This design was run with modified .lib files in place of the original ASAP7 PDK's. Gate delays, capacitances and power were changed (see the excerpt below), so these are not the results of the original ASAP7. The PDK's .lef, .gds and wire RC files are unchanged.

### src/rtl/enemy_spawn_ctrl.sv
// -----------------------------------------------------------------------------
// enemy_spawn_ctrl
//
// Purpose:
//   Initiator side of the enemy spawn interface. Runs on the slow spawn clock,
//   decides when and in which lane each of the two enemy car slots launches,
//   handshakes with the enemy engines through their busy acknowledges, owns
//   the difficulty ramp (spawn / enemy clock accelerators and level) and
//   freezes the game on a collision.
//
// Ports:
//   spawn_clk    in   1   spawn tick clock
//   reset        in   1   synchronous, active-high reset
//   collision    in   1   player/enemy overlap, level-sensitive
//   slot_busy    in   2   bit i high while enemy i is on screen (acknowledge)
//   spawn_req    out  2   bit i requests launch of enemy i (one-hot or zero)
//   enemy_x0     out  10  lane X of slot 0 (197/279/361)
//   enemy_x1     out  10  lane X of slot 1
//   active_pos0  out  10  start Y of slot 0
//   active_pos1  out  10  start Y of slot 1
//   acc_spawn    out  25  accelerator for the spawn clock divider
//   acc_enemy    out  25  accelerator for the enemy clock divider
//   level        out  4   difficulty step count, saturates at 15
//   game_over    out  1   high once a collision has frozen the game
// -----------------------------------------------------------------------------
module enemy_spawn_ctrl #(
    parameter int unsigned SPAWN_GAP    = 14,
    parameter int unsigned LEVEL_PERIOD = 50,
    parameter int unsigned SPAWN_STEP   = 1000,
    parameter logic [24:0] SPAWN_LIMIT  = 25'h2625a0,
    parameter int unsigned ENEMY_STEP   = 1000,
    parameter logic [24:0] ENEMY_LIMIT  = 25'h186a0,
    parameter int unsigned ACK_TIMEOUT  = 8,
    parameter logic [7:0]  LFSR_SEED    = 8'hA5,
    parameter logic [9:0]  START_POS    = 10'h000,
    parameter logic [9:0]  PARK_POS     = 10'h26c
) (
    input  logic        spawn_clk,
    input  logic        reset,
    input  logic        collision,
    input  logic [1:0]  slot_busy,
    output logic [1:0]  spawn_req,
    output logic [9:0]  enemy_x0,
    output logic [9:0]  enemy_x1,
    output logic [9:0]  active_pos0,
    output logic [9:0]  active_pos1,
    output logic [24:0] acc_spawn,
    output logic [24:0] acc_enemy,
    output logic [3:0]  level,
    output logic        game_over
);

    // Counter widths sized so that the largest loaded value always fits.
    localparam int GAP_W = (SPAWN_GAP    > 1) ? $clog2(SPAWN_GAP)    : 1;
    localparam int TO_W  = (ACK_TIMEOUT  > 1) ? $clog2(ACK_TIMEOUT)  : 1;
    localparam int LVL_W = (LEVEL_PERIOD > 1) ? $clog2(LEVEL_PERIOD) : 1;

    localparam logic [GAP_W-1:0] GAP_LOAD   = GAP_W'(SPAWN_GAP - 1);
    localparam logic [TO_W-1:0]  TO_LAST    = TO_W'(ACK_TIMEOUT - 1);
    localparam logic [LVL_W-1:0] LVL_LAST   = LVL_W'(LEVEL_PERIOD - 1);
    localparam logic [25:0]      SP_STEP_26 = 26'(SPAWN_STEP);
    localparam logic [25:0]      EN_STEP_26 = 26'(ENEMY_STEP);
    localparam logic [25:0]      SP_LIM_26  = {1'b0, SPAWN_LIMIT};
    localparam logic [25:0]      EN_LIM_26  = {1'b0, ENEMY_LIMIT};
    localparam logic [9:0]       X_LANE0    = 10'd197;
    localparam logic [9:0]       X_LANE1    = 10'd279;
    localparam logic [9:0]       X_LANE2    = 10'd361;

    typedef enum logic [1:0] {
        ST_ARM      = 2'd0,
        ST_WAIT_ACK = 2'd1,
        ST_GAP      = 2'd2,
        ST_OVER     = 2'd3
    } state_t;

    // -------------------------------------------------------------------------
    // Registers
    // -------------------------------------------------------------------------
    state_t             r_state;
    logic [1:0]         r_req;
    logic [9:0]         r_x   [2];
    logic [9:0]         r_pos [2];
    logic               r_slot;          // slot owning the outstanding request
    logic [TO_W-1:0]    r_to_cnt;
    logic [GAP_W-1:0]   r_gap_cnt;
    logic [LVL_W-1:0]   r_level_cnt;
    logic [7:0]         r_lfsr;
    logic [24:0]        r_acc_spawn;
    logic [24:0]        r_acc_enemy;
    logic [3:0]         r_level;
    logic               r_game_over;

    // -------------------------------------------------------------------------
    // Next-state values and decode
    // -------------------------------------------------------------------------
    state_t             w_state_next;
    logic [1:0]         w_req_next;
    logic [9:0]         w_x_next   [2];
    logic [9:0]         w_pos_next [2];
    logic               w_slot_next;
    logic [TO_W-1:0]    w_to_next;
    logic [GAP_W-1:0]   w_gap_next;
    logic [LVL_W-1:0]   w_level_cnt_next;
    logic [7:0]         w_lfsr_next;
    logic [24:0]        w_acc_spawn_next;
    logic [24:0]        w_acc_enemy_next;
    logic [3:0]         w_level_next;
    logic               w_game_over_next;

    logic               w_collide;       // collision seen in a live state
    logic               w_run;           // live state and no collision this edge
    logic               w_free_any;
    logic               w_pick;          // lowest-index free slot
    logic               w_other;
    logic [1:0]         w_lane_raw;
    logic [1:0]         w_lane;
    logic [9:0]         w_lane_x;
    logic               w_lane_clash;
    logic               w_launch;
    logic               w_ack;
    logic               w_timeout;
    logic               w_lvl_step;
    logic [25:0]        w_sp_sum;
    logic [25:0]        w_en_sum;
    logic               w_lfsr_fb;

    function automatic logic [9:0] lane_to_x(input logic [1:0] lane);
        case (lane)
            2'd0:    lane_to_x = X_LANE0;
            2'd2:    lane_to_x = X_LANE2;
            default: lane_to_x = X_LANE1;
        endcase
    endfunction

    assign w_collide  = (r_state != ST_OVER) && collision;
    assign w_run      = (r_state != ST_OVER) && !collision;

    assign w_free_any = ~&slot_busy;
    assign w_pick     = slot_busy[0];
    assign w_other    = ~w_pick;

    // Lane code 3 folds onto the middle lane; if the other car already
    // occupies the chosen lane, rotate to the next lane so they never stack.
    assign w_lane_raw   = (r_lfsr[1:0] == 2'd3) ? 2'd1 : r_lfsr[1:0];
    assign w_lane_clash = slot_busy[w_other] && (r_x[w_other] == lane_to_x(w_lane_raw));
    assign w_lane       = !w_lane_clash        ? w_lane_raw :
                          (w_lane_raw == 2'd2) ? 2'd0       : (w_lane_raw + 2'd1);
    assign w_lane_x     = lane_to_x(w_lane);

    assign w_launch  = w_run && (r_state == ST_ARM) && w_free_any;
    assign w_ack     = w_run && (r_state == ST_WAIT_ACK) && slot_busy[r_slot];
    assign w_timeout = w_run && (r_state == ST_WAIT_ACK) && !slot_busy[r_slot]
                       && (r_to_cnt == TO_LAST);

    // Accelerator sums are one bit wider than the registers so the wrap test
    // cannot be fooled by a carry out of bit 24.
    assign w_lvl_step = w_run && (r_level_cnt == LVL_LAST);
    assign w_sp_sum   = {1'b0, r_acc_spawn} + SP_STEP_26;
    assign w_en_sum   = {1'b0, r_acc_enemy} + EN_STEP_26;

    // Fibonacci LFSR, taps 8,6,5,4 (maximal length, never reaches zero).
    assign w_lfsr_fb  = r_lfsr[7] ^ r_lfsr[5] ^ r_lfsr[4] ^ r_lfsr[3];

    // -------------------------------------------------------------------------
    // FSM: state register
    // -------------------------------------------------------------------------
    always_ff @(posedge spawn_clk) begin
        if (reset) begin
            r_state <= ST_ARM;
        end else begin
            r_state <= w_state_next;
        end
    end

    // -------------------------------------------------------------------------
    // FSM: next-state logic
    // -------------------------------------------------------------------------
    always_comb begin
        w_state_next = r_state;
        case (r_state)
            ST_ARM: begin
                if (w_free_any) begin
                    w_state_next = ST_WAIT_ACK;
                end
            end
            ST_WAIT_ACK: begin
                if (slot_busy[r_slot] || (r_to_cnt == TO_LAST)) begin
                    w_state_next = ST_GAP;
                end
            end
            ST_GAP: begin
                if (r_gap_cnt == '0) begin
                    w_state_next = ST_ARM;
                end
            end
            default: begin
                w_state_next = ST_OVER;
            end
        endcase
        if (w_collide) begin
            w_state_next = ST_OVER;
        end
    end

    // -------------------------------------------------------------------------
    // FSM: output / datapath next values
    // -------------------------------------------------------------------------
    always_comb begin
        w_slot_next      = r_slot;
        w_to_next        = r_to_cnt;
        w_gap_next       = r_gap_cnt;
        w_level_cnt_next = r_level_cnt;
        w_lfsr_next      = r_lfsr;
        w_acc_spawn_next = r_acc_spawn;
        w_acc_enemy_next = r_acc_enemy;
        w_level_next     = r_level;
        w_game_over_next = r_game_over || w_collide;

        if (w_run) begin
            w_lfsr_next = {r_lfsr[6:0], w_lfsr_fb};

            if (w_lvl_step) begin
                w_level_cnt_next = '0;
                w_acc_spawn_next = (w_sp_sum >= SP_LIM_26) ? 25'd0 : w_sp_sum[24:0];
                w_acc_enemy_next = (w_en_sum >= EN_LIM_26) ? 25'd0 : w_en_sum[24:0];
                w_level_next     = (r_level == 4'd15) ? 4'd15 : (r_level + 4'd1);
            end else begin
                w_level_cnt_next = r_level_cnt + 1'b1;
            end

            if (w_launch) begin
                w_slot_next = w_pick;
                w_to_next   = '0;
            end else if (w_ack || w_timeout) begin
                w_gap_next  = GAP_LOAD;
            end else if (r_state == ST_WAIT_ACK) begin
                w_to_next   = r_to_cnt + 1'b1;
            end else if ((r_state == ST_GAP) && (r_gap_cnt != '0)) begin
                w_gap_next  = r_gap_cnt - 1'b1;
            end
        end
    end

    // Per-slot request, lane and Y position updates.
    generate
        for (genvar gi = 0; gi < 2; gi++) begin : g_slot
            logic w_launch_here;
            logic w_done_here;

            assign w_launch_here = w_launch && (w_pick == 1'(gi));
            assign w_done_here   = (w_ack || w_timeout) && (r_slot == 1'(gi));

            assign w_x_next[gi]   = w_launch_here ? w_lane_x : r_x[gi];

            // An abandoned launch parks the car off-screen again.
            assign w_pos_next[gi] = w_launch_here                   ? START_POS :
                                    (w_timeout && (r_slot == 1'(gi))) ? PARK_POS  :
                                                                        r_pos[gi];

            assign w_req_next[gi] = w_collide     ? 1'b0 :
                                    w_launch_here ? 1'b1 :
                                    w_done_here   ? 1'b0 : r_req[gi];
        end
    endgenerate

    // -------------------------------------------------------------------------
    // Datapath registers
    // -------------------------------------------------------------------------
    always_ff @(posedge spawn_clk) begin
        if (reset) begin
            r_req       <= 2'b00;
            r_x[0]      <= X_LANE1;
            r_x[1]      <= X_LANE1;
            r_pos[0]    <= PARK_POS;
            r_pos[1]    <= PARK_POS;
            r_slot      <= 1'b0;
            r_to_cnt    <= '0;
            r_gap_cnt   <= '0;
            r_level_cnt <= '0;
            r_lfsr      <= LFSR_SEED;
            r_acc_spawn <= '0;
            r_acc_enemy <= '0;
            r_level     <= '0;
            r_game_over <= 1'b0;
        end else begin
            r_req       <= w_req_next;
            r_x[0]      <= w_x_next[0];
            r_x[1]      <= w_x_next[1];
            r_pos[0]    <= w_pos_next[0];
            r_pos[1]    <= w_pos_next[1];
            r_slot      <= w_slot_next;
            r_to_cnt    <= w_to_next;
            r_gap_cnt   <= w_gap_next;
            r_level_cnt <= w_level_cnt_next;
            r_lfsr      <= w_lfsr_next;
            r_acc_spawn <= w_acc_spawn_next;
            r_acc_enemy <= w_acc_enemy_next;
            r_level     <= w_level_next;
            r_game_over <= w_game_over_next;
        end
    end

    assign spawn_req   = r_req;
    assign enemy_x0    = r_x[0];
    assign enemy_x1    = r_x[1];
    assign active_pos0 = r_pos[0];
    assign active_pos1 = r_pos[1];
    assign acc_spawn   = r_acc_spawn;
    assign acc_enemy   = r_acc_enemy;
    assign level       = r_level;
    assign game_over   = r_game_over;

endmodule

### config.mk
export PLATFORM = asap7
export DESIGN_NAME = enemy_spawn_ctrl
export DESIGN_NICKNAME = d
export VERILOG_FILES = /design/src/rtl/enemy_spawn_ctrl.sv
export SDC_FILE = /design/constraint.sdc
export NUM_CORES = 1
export LEC_CHECK = 0
export BC_NLDM_LIB_FILES = /design/modified/asap7sc7p5t_AO_RVT_FF_nldm_211120.lib /design/modified/asap7sc7p5t_INVBUF_RVT_FF_nldm_220122.lib /design/modified/asap7sc7p5t_OA_RVT_FF_nldm_211120.lib /design/modified/asap7sc7p5t_SIMPLE_RVT_FF_nldm_211120.lib /design/modified/asap7sc7p5t_SEQ_RVT_FF_nldm_220123.lib
export BUFFER_PORTS_ARGS = -buffer_cell BUFx2_ASAP7_75t_R
export CORE_ASPECT_RATIO = 1.4
export CORE_MARGIN = 2
export CORE_UTILIZATION = 57
export CORNER = BC
export CTS_BUF_LIST = BUFx4_ASAP7_75t_R
export CTS_CLUSTER_DIAMETER = 8
export DETAILED_ROUTE_END_ITERATION = 8
export GPL_TIMING_DRIVEN = 0
export PLACE_DENSITY = 0.95
export SYNTH_ARGS = -nofsm -noshare
export SYNTH_HDL_FRONTEND = slang
export SYNTH_SLANG_ARGS = --single-unit
### constraint.sdc
# times in ps, capacitances in fF
create_clock -name spawn_clk -period 330 [get_ports spawn_clk]
set_input_delay 16.5 -clock spawn_clk [delete_from_list [all_inputs] [get_ports spawn_clk]]
set_output_delay 16.5 -clock spawn_clk [all_outputs]
set_load 1 [all_outputs]
### asap7_excerpts/config.mk
# From asap7/config.mk (excerpt)
# The design's config.mk overrides what is set with ?=.
export DONT_USE_CELLS          = *x1p*_ASAP7* *xp*_ASAP7*
export DONT_USE_CELLS          += SDF* ICG*
export MIN_ROUTING_LAYER       ?= M2
export MIN_CLK_ROUTING_LAYER   ?= M4
export MAX_ROUTING_LAYER       ?= M7
### asap7_excerpts/tech.lef
# From asap7/lef/asap7_tech_1x_201209.lef (excerpt)
LAYER M2
  TYPE ROUTING ;
  DIRECTION HORIZONTAL ;
  WIDTH 0.018 ;
  PITCH 0.045 0.036 ;
END M2
LAYER M3
  TYPE ROUTING ;
  DIRECTION VERTICAL ;
  PITCH 0.036 ;
  WIDTH 0.018 ;
END M3
LAYER M4
  TYPE ROUTING ;
  DIRECTION HORIZONTAL ;
  PITCH 0.048 ;
  WIDTH 0.024 ;
END M4
LAYER M5
  TYPE ROUTING ;
  DIRECTION VERTICAL ;
  PITCH 0.048 ;
  WIDTH 0.024 ;
END M5
LAYER M6
  TYPE ROUTING ;
  DIRECTION HORIZONTAL ;
  PITCH 0.064 ;
  WIDTH 0.032 ;
END M6
LAYER M7
  TYPE ROUTING ;
  DIRECTION VERTICAL ;
  PITCH 0.064 ;
  WIDTH 0.032 ;
  TYPE ROUTING ;
  DIRECTION VERTICAL ;
END M7
# From asap7/lef/asap7sc7p5t_28_R_1x_220121a.lef (excerpt)
SITE asap7sc7p5t
  CLASS CORE ;
  SIZE 0.054 BY 0.270 ;
END asap7sc7p5t
### asap7_excerpts/setRC.tcl
# From asap7/setRC.tcl (excerpt)
# Resistance in kohm and capacitance in fF, per um of wire. Final timing uses extracted values instead.
set_layer_rc -layer M2 -resistance 4.62311E-02 -capacitance 1.84542E-01
set_layer_rc -layer M3 -resistance 3.63251E-02 -capacitance 1.53955E-01
set_layer_rc -layer M4 -resistance 2.03083E-02 -capacitance 1.89434E-01
set_layer_rc -layer M5 -resistance 1.93005E-02 -capacitance 1.71593E-01
set_layer_rc -layer M6 -resistance 1.18619E-02 -capacitance 1.76146E-01
set_layer_rc -layer M7 -resistance 1.25311E-02 -capacitance 1.47030E-01
set_wire_rc -signal -resistance 3.23151E-02 -capacitance 1.73323E-01
set_wire_rc -clock -resistance 5.13971E-02 -capacitance 1.44549E-01
### asap7_excerpts/modified/cells.lib
/* Modified .lib (not the original ASAP7 values) */
/* An excerpt, not the whole library; the values are the modified ones that the flow read. Cells:
   for some kinds of gate, the type with the most total area after synthesis. It also covers part of
   the worst setup path after synthesis. Some of that path's arcs have their delay table, with only
   the index points near the path's slews and loads. Further tables are examples, with their first
   few index points only. Units and nominal conditions, the same in each file, are given once. Other
   cells, attributes and tables are omitted. */
/* /design/modified/asap7sc7p5t_AO_RVT_FF_nldm_211120.lib (modified) */
library (asap7sc7p5t_AO_RVT_FF_nldm_211120) {
  delay_model : table_lookup;
  capacitive_load_unit (1,ff);
  leakage_power_unit : "1pW";
  time_unit : "1ps";
  voltage_unit : "1V";
  input_threshold_pct_fall : 50;
  input_threshold_pct_rise : 50;
  nom_voltage : 0.77;
  output_threshold_pct_fall : 50;
  output_threshold_pct_rise : 50;
  slew_lower_threshold_pct_fall : 10;
  slew_lower_threshold_pct_rise : 10;
  slew_upper_threshold_pct_fall : 90;
  slew_upper_threshold_pct_rise : 90;
  lu_table_template (delay_template_7x7_x1) {
    variable_1 : input_net_transition;
    variable_2 : total_output_net_capacitance;
  }
  power_lut_template (power_template_7x7_x1) {
    variable_1 : input_transition_time;
    variable_2 : total_output_net_capacitance;
  }
  cell (AO21x1_ASAP7_75t_R) {
    area : 0.08748;
    leakage_power () {
      value : 65.6121;
    }
    pin (Y) {
      direction : output;
      function : "(A1 * A2) + (B)";
      timing () {
        related_pin : "A1";
        timing_sense : positive_unate;
        timing_type : combinational;
        cell_fall (delay_template_7x7_x1) {
          index_1 ("5, 10, 20");
          index_2 ("1.44, 2.88, 5.76");
          values ( \
            "21.3734, 26.2913, 35.2923", \
            "23.312, 28.2363, 37.2437", \
            "27.0744, 32.008, 41.0225" \
          );
        }
      }
      internal_power () {
        related_pin : "B";
        when : "(!A1 * !A2)";
        rise_power (power_template_7x7_x1) {
          index_1 ("5, 10");
          index_2 ("0.72, 1.44, 2.88");
          values ( \
            "0.100896, 0.105643, 0.109759", \
            "0.0960514, 0.0999572, 0.104218" \
          );
        }
      }
    }
    pin (A1) {
      direction : input;
      capacitance : 0.582808;
      rise_capacitance : 0.582808;
      fall_capacitance : 0.574901;
    }
    pin (A2) {
      direction : input;
      capacitance : 0.596123;
      rise_capacitance : 0.596123;
      fall_capacitance : 0.595961;
    }
    pin (B) {
      direction : input;
      capacitance : 0.596395;
      rise_capacitance : 0.589209;
      fall_capacitance : 0.596395;
    }
  }
}
/* /design/modified/asap7sc7p5t_INVBUF_RVT_FF_nldm_220122.lib (modified) */
library (asap7sc7p5t_INVBUF_RVT_FF_nldm_211120) {
  lu_table_template (delay_template_7x7_x1) {
    variable_1 : input_net_transition;
    variable_2 : total_output_net_capacitance;
  }
  power_lut_template (power_template_7x7_x1) {
    variable_1 : input_transition_time;
    variable_2 : total_output_net_capacitance;
  }
  cell (BUFx2_ASAP7_75t_R) {
    area : 0.0729;
    leakage_power () {
      value : 138.296;
    }
    pin (Y) {
      direction : output;
      function : "A";
      internal_power () {
        related_pin : "A";
        rise_power (power_template_7x7_x1) {
          index_1 ("5, 10, 20");
          index_2 ("1.44, 2.88");
          values ( \
            "0.123919, 0.129574", \
            "0.12021, 0.125134", \
            "0.11706, 0.120501" \
          );
        }
      }
    }
    pin (A) {
      direction : input;
      capacitance : 0.68091;
      rise_capacitance : 0.68091;
      fall_capacitance : 0.680513;
    }
  }
  cell (BUFx3_ASAP7_75t_R) {
    area : 0.08748;
    pin (Y) {
      direction : output;
      function : "A";
      timing () {
        related_pin : "A";
        timing_sense : positive_unate;
        timing_type : combinational;
        cell_fall (delay_template_7x7_x1) {
          index_1 ("5, 10, 20, 40");
          index_2 ("2.88, 5.76, 11.52");
          values ( \
            "20.4028, 24.4231, 31.5237", \
            "22.7932, 26.8034, 33.9068", \
            "27.3523, 31.3701, 38.4924", \
            "34.3264, 38.5223, 45.7848" \
          );
        }
      }
    }
    pin (A) {
      direction : input;
      capacitance : 0.818345;
      rise_capacitance : 0.818172;
      fall_capacitance : 0.818345;
    }
  }
  cell (BUFx6f_ASAP7_75t_R) {
    area : 0.1458;
    pin (Y) {
      direction : output;
      function : "A";
      timing () {
        related_pin : "A";
        timing_sense : positive_unate;
        timing_type : combinational;
        cell_rise (delay_template_7x7_x1) {
          index_1 ("40, 80");
          index_2 ("5.76, 11.52");
          values ( \
            "30.3714, 34.8083", \
            "37.1921, 41.7771" \
          );
        }
      }
    }
    pin (A) {
      direction : input;
      capacitance : 1.57313;
      rise_capacitance : 1.57313;
      fall_capacitance : 1.56895;
    }
  }
  cell (INVx1_ASAP7_75t_R) {
    area : 0.04374;
    leakage_power () {
      value : 43.7057;
    }
    pin (Y) {
      direction : output;
      function : "!A";
      timing () {
        related_pin : "A";
        timing_sense : negative_unate;
        timing_type : combinational;
        cell_rise (delay_template_7x7_x1) {
          index_1 ("5, 10");
          index_2 ("0.72, 1.44");
          values ( \
            "6.12619, 8.45559", \
            "7.86955, 10.4392" \
          );
        }
      }
    }
    pin (A) {
      direction : input;
      capacitance : 0.724739;
      rise_capacitance : 0.724699;
      fall_capacitance : 0.724739;
    }
  }
}
/* /design/modified/asap7sc7p5t_OA_RVT_FF_nldm_211120.lib (modified) */
library (asap7sc7p5t_OA_RVT_FF_nldm_211120) {
  lu_table_template (delay_template_7x7_x1) {
    variable_1 : input_net_transition;
    variable_2 : total_output_net_capacitance;
  }
  cell (OA211x2_ASAP7_75t_R) {
    area : 0.11664;
    leakage_power () {
      value : 102.179;
    }
    pin (Y) {
      direction : output;
      function : "(A1 * B * C) + (A2 * B * C)";
      timing () {
        related_pin : "A1";
        timing_sense : positive_unate;
        timing_type : combinational;
        cell_fall (delay_template_7x7_x1) {
          index_1 ("20, 40");
          index_2 ("1.44, 2.88");
          values ( \
            "27.8357, 30.8667", \
            "32.2974, 35.3871" \
          );
        }
      }
    }
    pin (A1) {
      direction : input;
      capacitance : 0.530343;
      rise_capacitance : 0.525906;
      fall_capacitance : 0.530343;
    }
    pin (A2) {
      direction : input;
      capacitance : 0.559011;
      rise_capacitance : 0.558666;
      fall_capacitance : 0.559011;
    }
    pin (B) {
      direction : input;
      capacitance : 0.428277;
      rise_capacitance : 0.428277;
      fall_capacitance : 0.421685;
    }
    pin (C) {
      direction : input;
      capacitance : 0.438316;
      rise_capacitance : 0.438316;
      fall_capacitance : 0.430359;
    }
  }
  cell (OA21x2_ASAP7_75t_R) {
    area : 0.10206;
    pin (Y) {
      direction : output;
      function : "(A1 * B) + (A2 * B)";
      timing () {
        related_pin : "A2";
        timing_sense : positive_unate;
        timing_type : combinational;
        cell_fall (delay_template_7x7_x1) {
          index_1 ("20, 40, 80");
          index_2 ("1.44, 2.88");
          values ( \
            "23.2037, 25.8696", \
            "28.3163, 31.0933", \
            "35.6967, 38.6115" \
          );
        }
      }
    }
    pin (A1) {
      direction : input;
      capacitance : 0.60599;
      rise_capacitance : 0.597918;
      fall_capacitance : 0.60599;
    }
    pin (A2) {
      direction : input;
      capacitance : 0.63552;
      rise_capacitance : 0.63552;
      fall_capacitance : 0.635453;
    }
    pin (B) {
      direction : input;
      capacitance : 0.623595;
      rise_capacitance : 0.623595;
      fall_capacitance : 0.616667;
    }
  }
}
/* /design/modified/asap7sc7p5t_SIMPLE_RVT_FF_nldm_211120.lib (modified) */
library (asap7sc7p5t_SIMPLE_RVT_FF_nldm_250407) {
  lu_table_template (delay_template_7x7) {
    variable_1 : input_net_transition;
    variable_2 : total_output_net_capacitance;
  }
  cell (AND3x1_ASAP7_75t_R) {
    area : 0.08748;
    cell_leakage_power : 64.4823;
    leakage_power () {
      value : 64.4823;
    }
    pin (Y) {
      direction : output;
      function : "(A * B * C)";
    }
    pin (A) {
      direction : input;
      capacitance : 0.672922;
      rise_capacitance : 0.671995;
      fall_capacitance : 0.672922;
    }
    pin (B) {
      direction : input;
      capacitance : 0.63082;
      rise_capacitance : 0.63082;
      fall_capacitance : 0.619314;
    }
    pin (C) {
      direction : input;
      capacitance : 0.66478;
      rise_capacitance : 0.66478;
      fall_capacitance : 0.652482;
    }
  }
  cell (AND4x1_ASAP7_75t_R) {
    area : 0.10206;
    pin (Y) {
      direction : output;
      function : "(A * B * C * D)";
      timing () {
        related_pin : "D";
        timing_sense : positive_unate;
        timing_type : combinational;
        cell_rise (delay_template_7x7) {
          index_1 ("10, 20, 40");
          index_2 ("0.72, 1.44");
          values ( \
            "26.1224, 29.526", \
            "27.3497, 30.7528", \
            "29.0443, 32.5317" \
          );
        }
      }
    }
    pin (A) {
      direction : input;
      capacitance : 0.677318;
      rise_capacitance : 0.67608;
      fall_capacitance : 0.677318;
    }
    pin (B) {
      direction : input;
      capacitance : 0.632275;
      rise_capacitance : 0.632275;
      fall_capacitance : 0.621415;
    }
    pin (C) {
      direction : input;
      capacitance : 0.630474;
      rise_capacitance : 0.630474;
      fall_capacitance : 0.618651;
    }
    pin (D) {
      direction : input;
      capacitance : 0.648958;
      rise_capacitance : 0.648958;
      fall_capacitance : 0.636383;
    }
  }
  cell (NAND2x1_ASAP7_75t_R) {
    area : 0.08748;
    cell_leakage_power : 105.153;
    leakage_power () {
      value : 105.153;
    }
    pin (Y) {
      direction : output;
      function : "(!A) + (!B)";
      timing () {
        related_pin : "A";
        timing_sense : negative_unate;
        timing_type : combinational;
        cell_rise (delay_template_7x7) {
          index_1 ("5, 10");
          index_2 ("0.72, 1.44, 2.88");
          values ( \
            "10.9345, 13.7577, 19.2455", \
            "13.2455, 16.0856, 21.6108" \
          );
        }
      }
    }
    pin (A) {
      direction : input;
      capacitance : 1.19767;
      rise_capacitance : 1.19767;
      fall_capacitance : 1.16029;
    }
    pin (B) {
      direction : input;
      capacitance : 1.19941;
      rise_capacitance : 1.19762;
      fall_capacitance : 1.19941;
    }
  }
  cell (NOR2x1_ASAP7_75t_R) {
    area : 0.08748;
    cell_leakage_power : 54.13;
    leakage_power () {
      value : 54.13;
    }
    pin (Y) {
      direction : output;
      function : "(!A * !B)";
      timing () {
        related_pin : "A";
        timing_sense : negative_unate;
        timing_type : combinational;
        cell_rise (delay_template_7x7) {
          index_1 ("5, 10, 20");
          index_2 ("0.72, 1.44");
          values ( \
            "6.79579, 8.68784", \
            "8.01646, 9.9689", \
            "9.58907, 11.9169" \
          );
        }
      }
    }
    pin (A) {
      direction : input;
      capacitance : 1.04586;
      rise_capacitance : 1.01064;
      fall_capacitance : 1.04586;
    }
    pin (B) {
      direction : input;
      capacitance : 1.06002;
      rise_capacitance : 1.06002;
      fall_capacitance : 1.05814;
    }
  }
  cell (OR3x1_ASAP7_75t_R) {
    area : 0.08748;
    cell_leakage_power : 89.5522;
    leakage_power () {
      value : 89.5522;
    }
    pin (Y) {
      direction : output;
      function : "(A) + (B) + (C)";
      timing () {
        related_pin : "A";
        timing_sense : positive_unate;
        timing_type : combinational;
        cell_rise (delay_template_7x7) {
          index_1 ("5, 10, 20");
          index_2 ("0.72, 1.44, 2.88");
          values ( \
            "15.5774, 18.8231, 24.9066", \
            "17.7718, 21.0216, 27.1169", \
            "20.7692, 24.0658, 30.2445" \
          );
        }
      }
    }
    pin (A) {
      direction : input;
      capacitance : 0.745212;
      rise_capacitance : 0.745212;
      fall_capacitance : 0.743812;
    }
    pin (B) {
      direction : input;
      capacitance : 0.699033;
      rise_capacitance : 0.685664;
      fall_capacitance : 0.699033;
    }
    pin (C) {
      direction : input;
      capacitance : 0.736746;
      rise_capacitance : 0.721806;
      fall_capacitance : 0.736746;
    }
  }
  cell (TIEHIx1_ASAP7_75t_R) {
    area : 0.04374;
    cell_leakage_power : 1.27132;
    leakage_power () {
      value : 1.27132;
    }
    pin (H) {
      direction : output;
      function : "1";
    }
  }
  cell (XNOR2x2_ASAP7_75t_R) {
    area : 0.16038;
    cell_leakage_power : 142.016;
    leakage_power () {
      value : 142.016;
    }
    pin (Y) {
      direction : output;
      function : "(A * B) + (!A * !B)";
      timing () {
        related_pin : "A";
        timing_sense : non_unate;
        timing_type : combinational;
        cell_rise (delay_template_7x7) {
          index_1 ("5, 10");
          index_2 ("1.44, 2.88");
          values ( \
            "21.7721, 24.1528", \
            "22.9852, 25.3717" \
          );
        }
      }
    }
    pin (A) {
      direction : input;
      capacitance : 0.898259;
      rise_capacitance : 0.892939;
      fall_capacitance : 0.898259;
    }
    pin (B) {
      direction : input;
      capacitance : 0.841902;
      rise_capacitance : 0.841902;
      fall_capacitance : 0.76212;
    }
  }
}
/* /design/modified/asap7sc7p5t_SEQ_RVT_FF_nldm_220123.lib (modified) */
library (asap7sc7p5t_SEQ_RVT_FF_nldm_220123) {
  lu_table_template (delay_template_7x7) {
    variable_1 : input_net_transition;
    variable_2 : total_output_net_capacitance;
  }
  power_lut_template (passive_power_template_7x1) {
    variable_1 : input_transition_time;
  }
  cell (DFFHQNx1_ASAP7_75t_R) {
    area : 0.2916;
    leakage_power () {
      value : 188.373;
    }
    pin (QN) {
      direction : output;
      function : "IQN";
      timing () {
        related_pin : "CLK";
        timing_sense : non_unate;
        timing_type : rising_edge;
        cell_fall (delay_template_7x7) {
          index_1 ("5, 10, 20");
          index_2 ("1.44, 2.88, 5.76");
          values ( \
            "40.4416, 46.969, 56.9808", \
            "42.1683, 48.6973, 58.708", \
            "45.2374, 51.7595, 61.7735" \
          );
        }
      }
    }
    pin (CLK) {
      direction : input;
      capacitance : 0.631632;
      rise_capacitance : 0.626113;
      fall_capacitance : 0.631632;
      internal_power () {
        when : "(!D * !QN)";
        fall_power (passive_power_template_7x1) {
          index_1 ("5, 10");
          values ( \
            "0.46716, 0.463389" \
          );
        }
      }
    }
    pin (D) {
      direction : input;
      capacitance : 0.751833;
      rise_capacitance : 0.751833;
      fall_capacitance : 0.7493;
    }
    ff (IQN,IQNN) {
      clocked_on : "CLK";
      next_state : "!D";
    }
  }
}
(results with the modified .lib)
=== Use of the excerpt's cells after synthesis ===
{| class="wikitable"
|+ Instances and area
! cell type !! number !! area (sq um)
|-
| DFFHQNx1 || 78 || 22.745
|-
| AO21x1 || 54 || 4.724
|-
| BUFx2 || 54 || 3.937
|-
| OR3x1 || 40 || 3.499
|-
| INVx1 || 77 || 3.368
|-
| AND3x1 || 31 || 2.712
|-
| OA211x2 || 20 || 2.333
|-
| NAND2x1 || 25 || 2.187
|-
| OA21x2 || 19 || 1.939
|-
| XNOR2x2 || 9 || 1.443
|-
| AND4x1 || 14 || 1.429
|-
| NOR2x1 || 15 || 1.312
|-
| BUFx6f || 4 || 0.583
|-
| BUFx3 || 3 || 0.262
|-
| TIEHIx1 || 1 || 0.044
|-
| types not in the excerpt (28) || 108 || 13.589
|-
| all cells || 552 || 66.106
|}

=== Cell delays on the worst setup path before layout ===
OpenSTA, ideal clock, no wires.

* Path type: flip-flop to flip-flop
* Launch clock arrival: 0.0 ps

{| class="wikitable"
|+ Arcs
! cell type !! arc !! edge in and out !! input transition (ps) !! load capacitance (fF) !! arc delay (ps)
|-
| DFFHQNx1 || CLK -> QN || rise -> fall || 0.0 || 4.89 || 52.2
|-
| OA211x2 || A1 -> Y || fall -> fall || 38.6 || 0.82 || 30.7
|-
| BUFx3 || A -> Y || fall -> fall || 10.6 || 4.83 || 25.8
|-
| AO21x1 || A1 -> Y || fall -> fall || 16.7 || 3.40 || 32.4
|-
| OA21x2 || A2 -> Y || fall -> fall || 25.9 || 2.56 || 26.8
|-
| AOI221x1 || B2 -> Y || fall -> rise || 12.3 || 5.84 || 40.4
|-
| BUFx6f || A -> Y || rise -> rise || 74.5 || 5.99 || 36.4
|-
| AND4x1 || D -> Y || rise -> rise || 16.7 || 0.64 || 26.6
|-
| OA21x2 || A2 -> Y || rise -> rise || 12.2 || 0.75 || 17.4
|}

* Arrival time: 288.8 ps
* Required time: 312.9 ps
* Setup slack: 24.1 ps

(results with the modified .lib)
==> impl_metrics.tcl <==
set metrics [dict create \
    outcome "finished clean" \
    critPathLaunchType "flop" \
    n_antenna_cell 0 \
    tns_ps 0 \
    final.min_clock_period_ps 321 \
    final_util_pct 68.7 \
    viasPerCell 6.67 \
    synth_top_area_share_pct 34.4 \
    worstSetupPathType "flop to flop" \
    vias 5081 \
    hold_class "input pin to flop" \
    p_leak_nw 60.9 \
    tritoncts "done" \
    clock_skew_ps 5.50 \
    setup-violations-final 0 \
    gp_congestion 0.551 \
    cts_made_buffers 9 \
    slew_violations 0 \
    drc_errors 0 \
    synth_common_cells "78 x DFFHQNx1, 77 x INVx1, 54 x AO21x1, 54 x BUFx2, 40 x OR3x1" \
    avgSynthCellArea_um2 0.120 \
    dp.cells 743 \
    ys_seq_area_share_pct 34.4 \
    die_w_um 13.1 \
    antenna_left 0 \
    grt_start_max_net_pins 14 \
    grt_pass1_vias 4833 \
    endpoint_kind "flop" \
    netlist_instances 552 \
    dp.final_hpwl_um 1140 \
    fmax_mhz 3120 \
    cts.sinks 78 \
    synthDistinctLibCells 43 \
    die_area_um2 219 \
    grt_pass1_wl_um 2280 \
    worstHoldPathCells 4 \
    num_rows 46 \
    core_area_um2 112 \
    hold_viol 0 \
    dr.pass1.iters 3 \
    cts-root-buf "BUFx4" \
    cts_max_level 3 \
    insertion_delay_ps 77 \
    post_drt_wl_per_cell_um 1.87 \
    rsz0062_at_grt "false" \
    cp_data_required_time_ps 397 \
    drt_iter0_drc 132 \
    ys_ff_latch 78 \
    yosys_warnings 1 \
    drt-total-wl_um 1420 \
    drv_cap 0 \
    relSlewSlack_pct 62.4 \
    clk_pin_slew_ps 32 \
    timing.final.crit_share_pct 97.2 \
    p_per_area_mw_per_mm2 7350 \
    clock_path_buffers 2 \
    start_util_pct 59.0 \
    io_buffers 70 \
    die_y_um 16.7 \
    fin_nets 670 \
    cts.repair.resized 0 \
    fin_ws_ps 9.37 \
    synth.largest_area_cell "DFFHQNx1" \
    synth_flop_cell "DFFHQNx1" \
    area_delta_synth_final_pct 16.3 \
    dp_slack_ps 3.02 \
    syn_area_um2 66.1 \
    grtUsageTotal_pct 7.81 \
    path_max_fanout 10 \
    arrival_ps 387 \
    layoutNonFillerInstCount 762 \
    ir_worst_vdd_v 0.00282 \
    drive_gt1_share_pct 37.8 \
    pin_count 102 \
    worst_pin_slew_ps 120 \
    reg2reg_depth 9 \
    gr-total-overflow 0 \
    synthArstFlopShare_pct 0 \
    synthTopCellsByArea "DFFHQNx1 34%, AO21x1 7.1%, BUFx2 6.0%" \
    yosysMostFrequentCell "DFFHQNx1" \
]
[layer usage]
metal | track usage, % | wire, um | vias to the layer above
M7 | 0 | 0 | -
M3 | 17.6 | 774 | 307
M5 | 2.27 | 57 | 0
M1 | - | - | 2047
M4 | 3.13 | 143 | 75
M2 | 14.5 | 448 | 2652
M6 | 0 | 0 | 0
[critical path, stage by stage (launching register included)]
cell and delay, ps:
DFFHQNx1 49, BUFx6f 29, OR2x6 38, AND3x2 20
BUFx6f 24, NAND2x2 29, AND2x2 37, BUFx3 37
AO21x1 21, AO21x2 21
[final timing paths]
path	start	end	slack (ps)
setup / recovery	r_state[1]	acc_spawn[10]	9
setup reg to reg	r_state[1]	acc_spawn[10]	9
hold reg to reg	r_x[0][7]	r_x[0][7]	43
hold / removal	collision	r_level_cnt[1]	2
[where the power goes]
group | switching, W | leakage, nW | internal [W]
combinational | 0.0000712 | 43.8 | 0.0000426
clock | 0.000157 | 1.66 | 0.0000457
sequential | 0.0000110 | 15.5 | 0.000237
total | 0.000240 | 60.9 | 0.000325
[sequential cells by signal (all words and copies together), names as in the netlist]
name,count
r_x,12
r_pos,2
r_gap_cnt,4
r_slot,1
r_level_cnt,6
level,4
r_state,2
spawn_req,2
r_lfsr,8
acc_spawn,19
r_to_cnt,3
acc_enemy,14
game_over,1
[cell families after synthesis]
| logic type | share of synthesized area [%] |
|---|---|
| compound gates | 25.4 |
| xor+xnor | 2.67 |
| buf+inv | 12.4 |
| flops | 34.4 |
| other cells | 0.132 |
| simple gates | 25.0 |
[stage by stage]
step | instance area (um2) | hold slack (ps) | total power (W)
floorplan | 67.4 | 39.5 | 0.000350
global placement | 75.2 | 40.5 | 0.000367
detailed placement | 75.2 | 40.7 | 0.000369
CTS | 76.7 | 0.285 | 0.000566
global route | 76.9 | 0.447 | 0.000585
finish | 76.9 | 1.85 | 0.000565
[layout by cell type (no fill, tap or decap), types with 15 or more instances in the layout]
cell / netlist / layout
NOR2x1: 15 / 15
BUFx2: 54 / 125
DFFHQNx1: 78 / 78
NAND2x1: 25 / 25
AND2x2: 24 / 24
OA211x2: 20 / 20
AND3x1: 31 / 31
AO21x1: 54 / 54
INVx1: 77 / 77
OA21x2: 19 / 19
OR3x1: 40 / 40
TIELOx1: 1 / 29
[final cells by class]
class / instances / area, um2
clock buffer: 9 / 0.919
fill: 566 / 35.1
clock inverter: 7 / 0.583
tie: 31 / 1.36
buffer: 61 / 4.78
inverter: 78 / 3.43
multi-input combinational: 333 / 35.1
sequential: 78 / 22.7
tap: 92 / 2.68
timing repair buffer: 73 / 5.35
[repair_timing]
item	CTS	global route
hold buffers	1	0
setup buffers	0	2
endpoints found under the hold margin	1	0
setup endpoints to repair	0	6
Note: power is estimated with default switching activity, not from simulation.
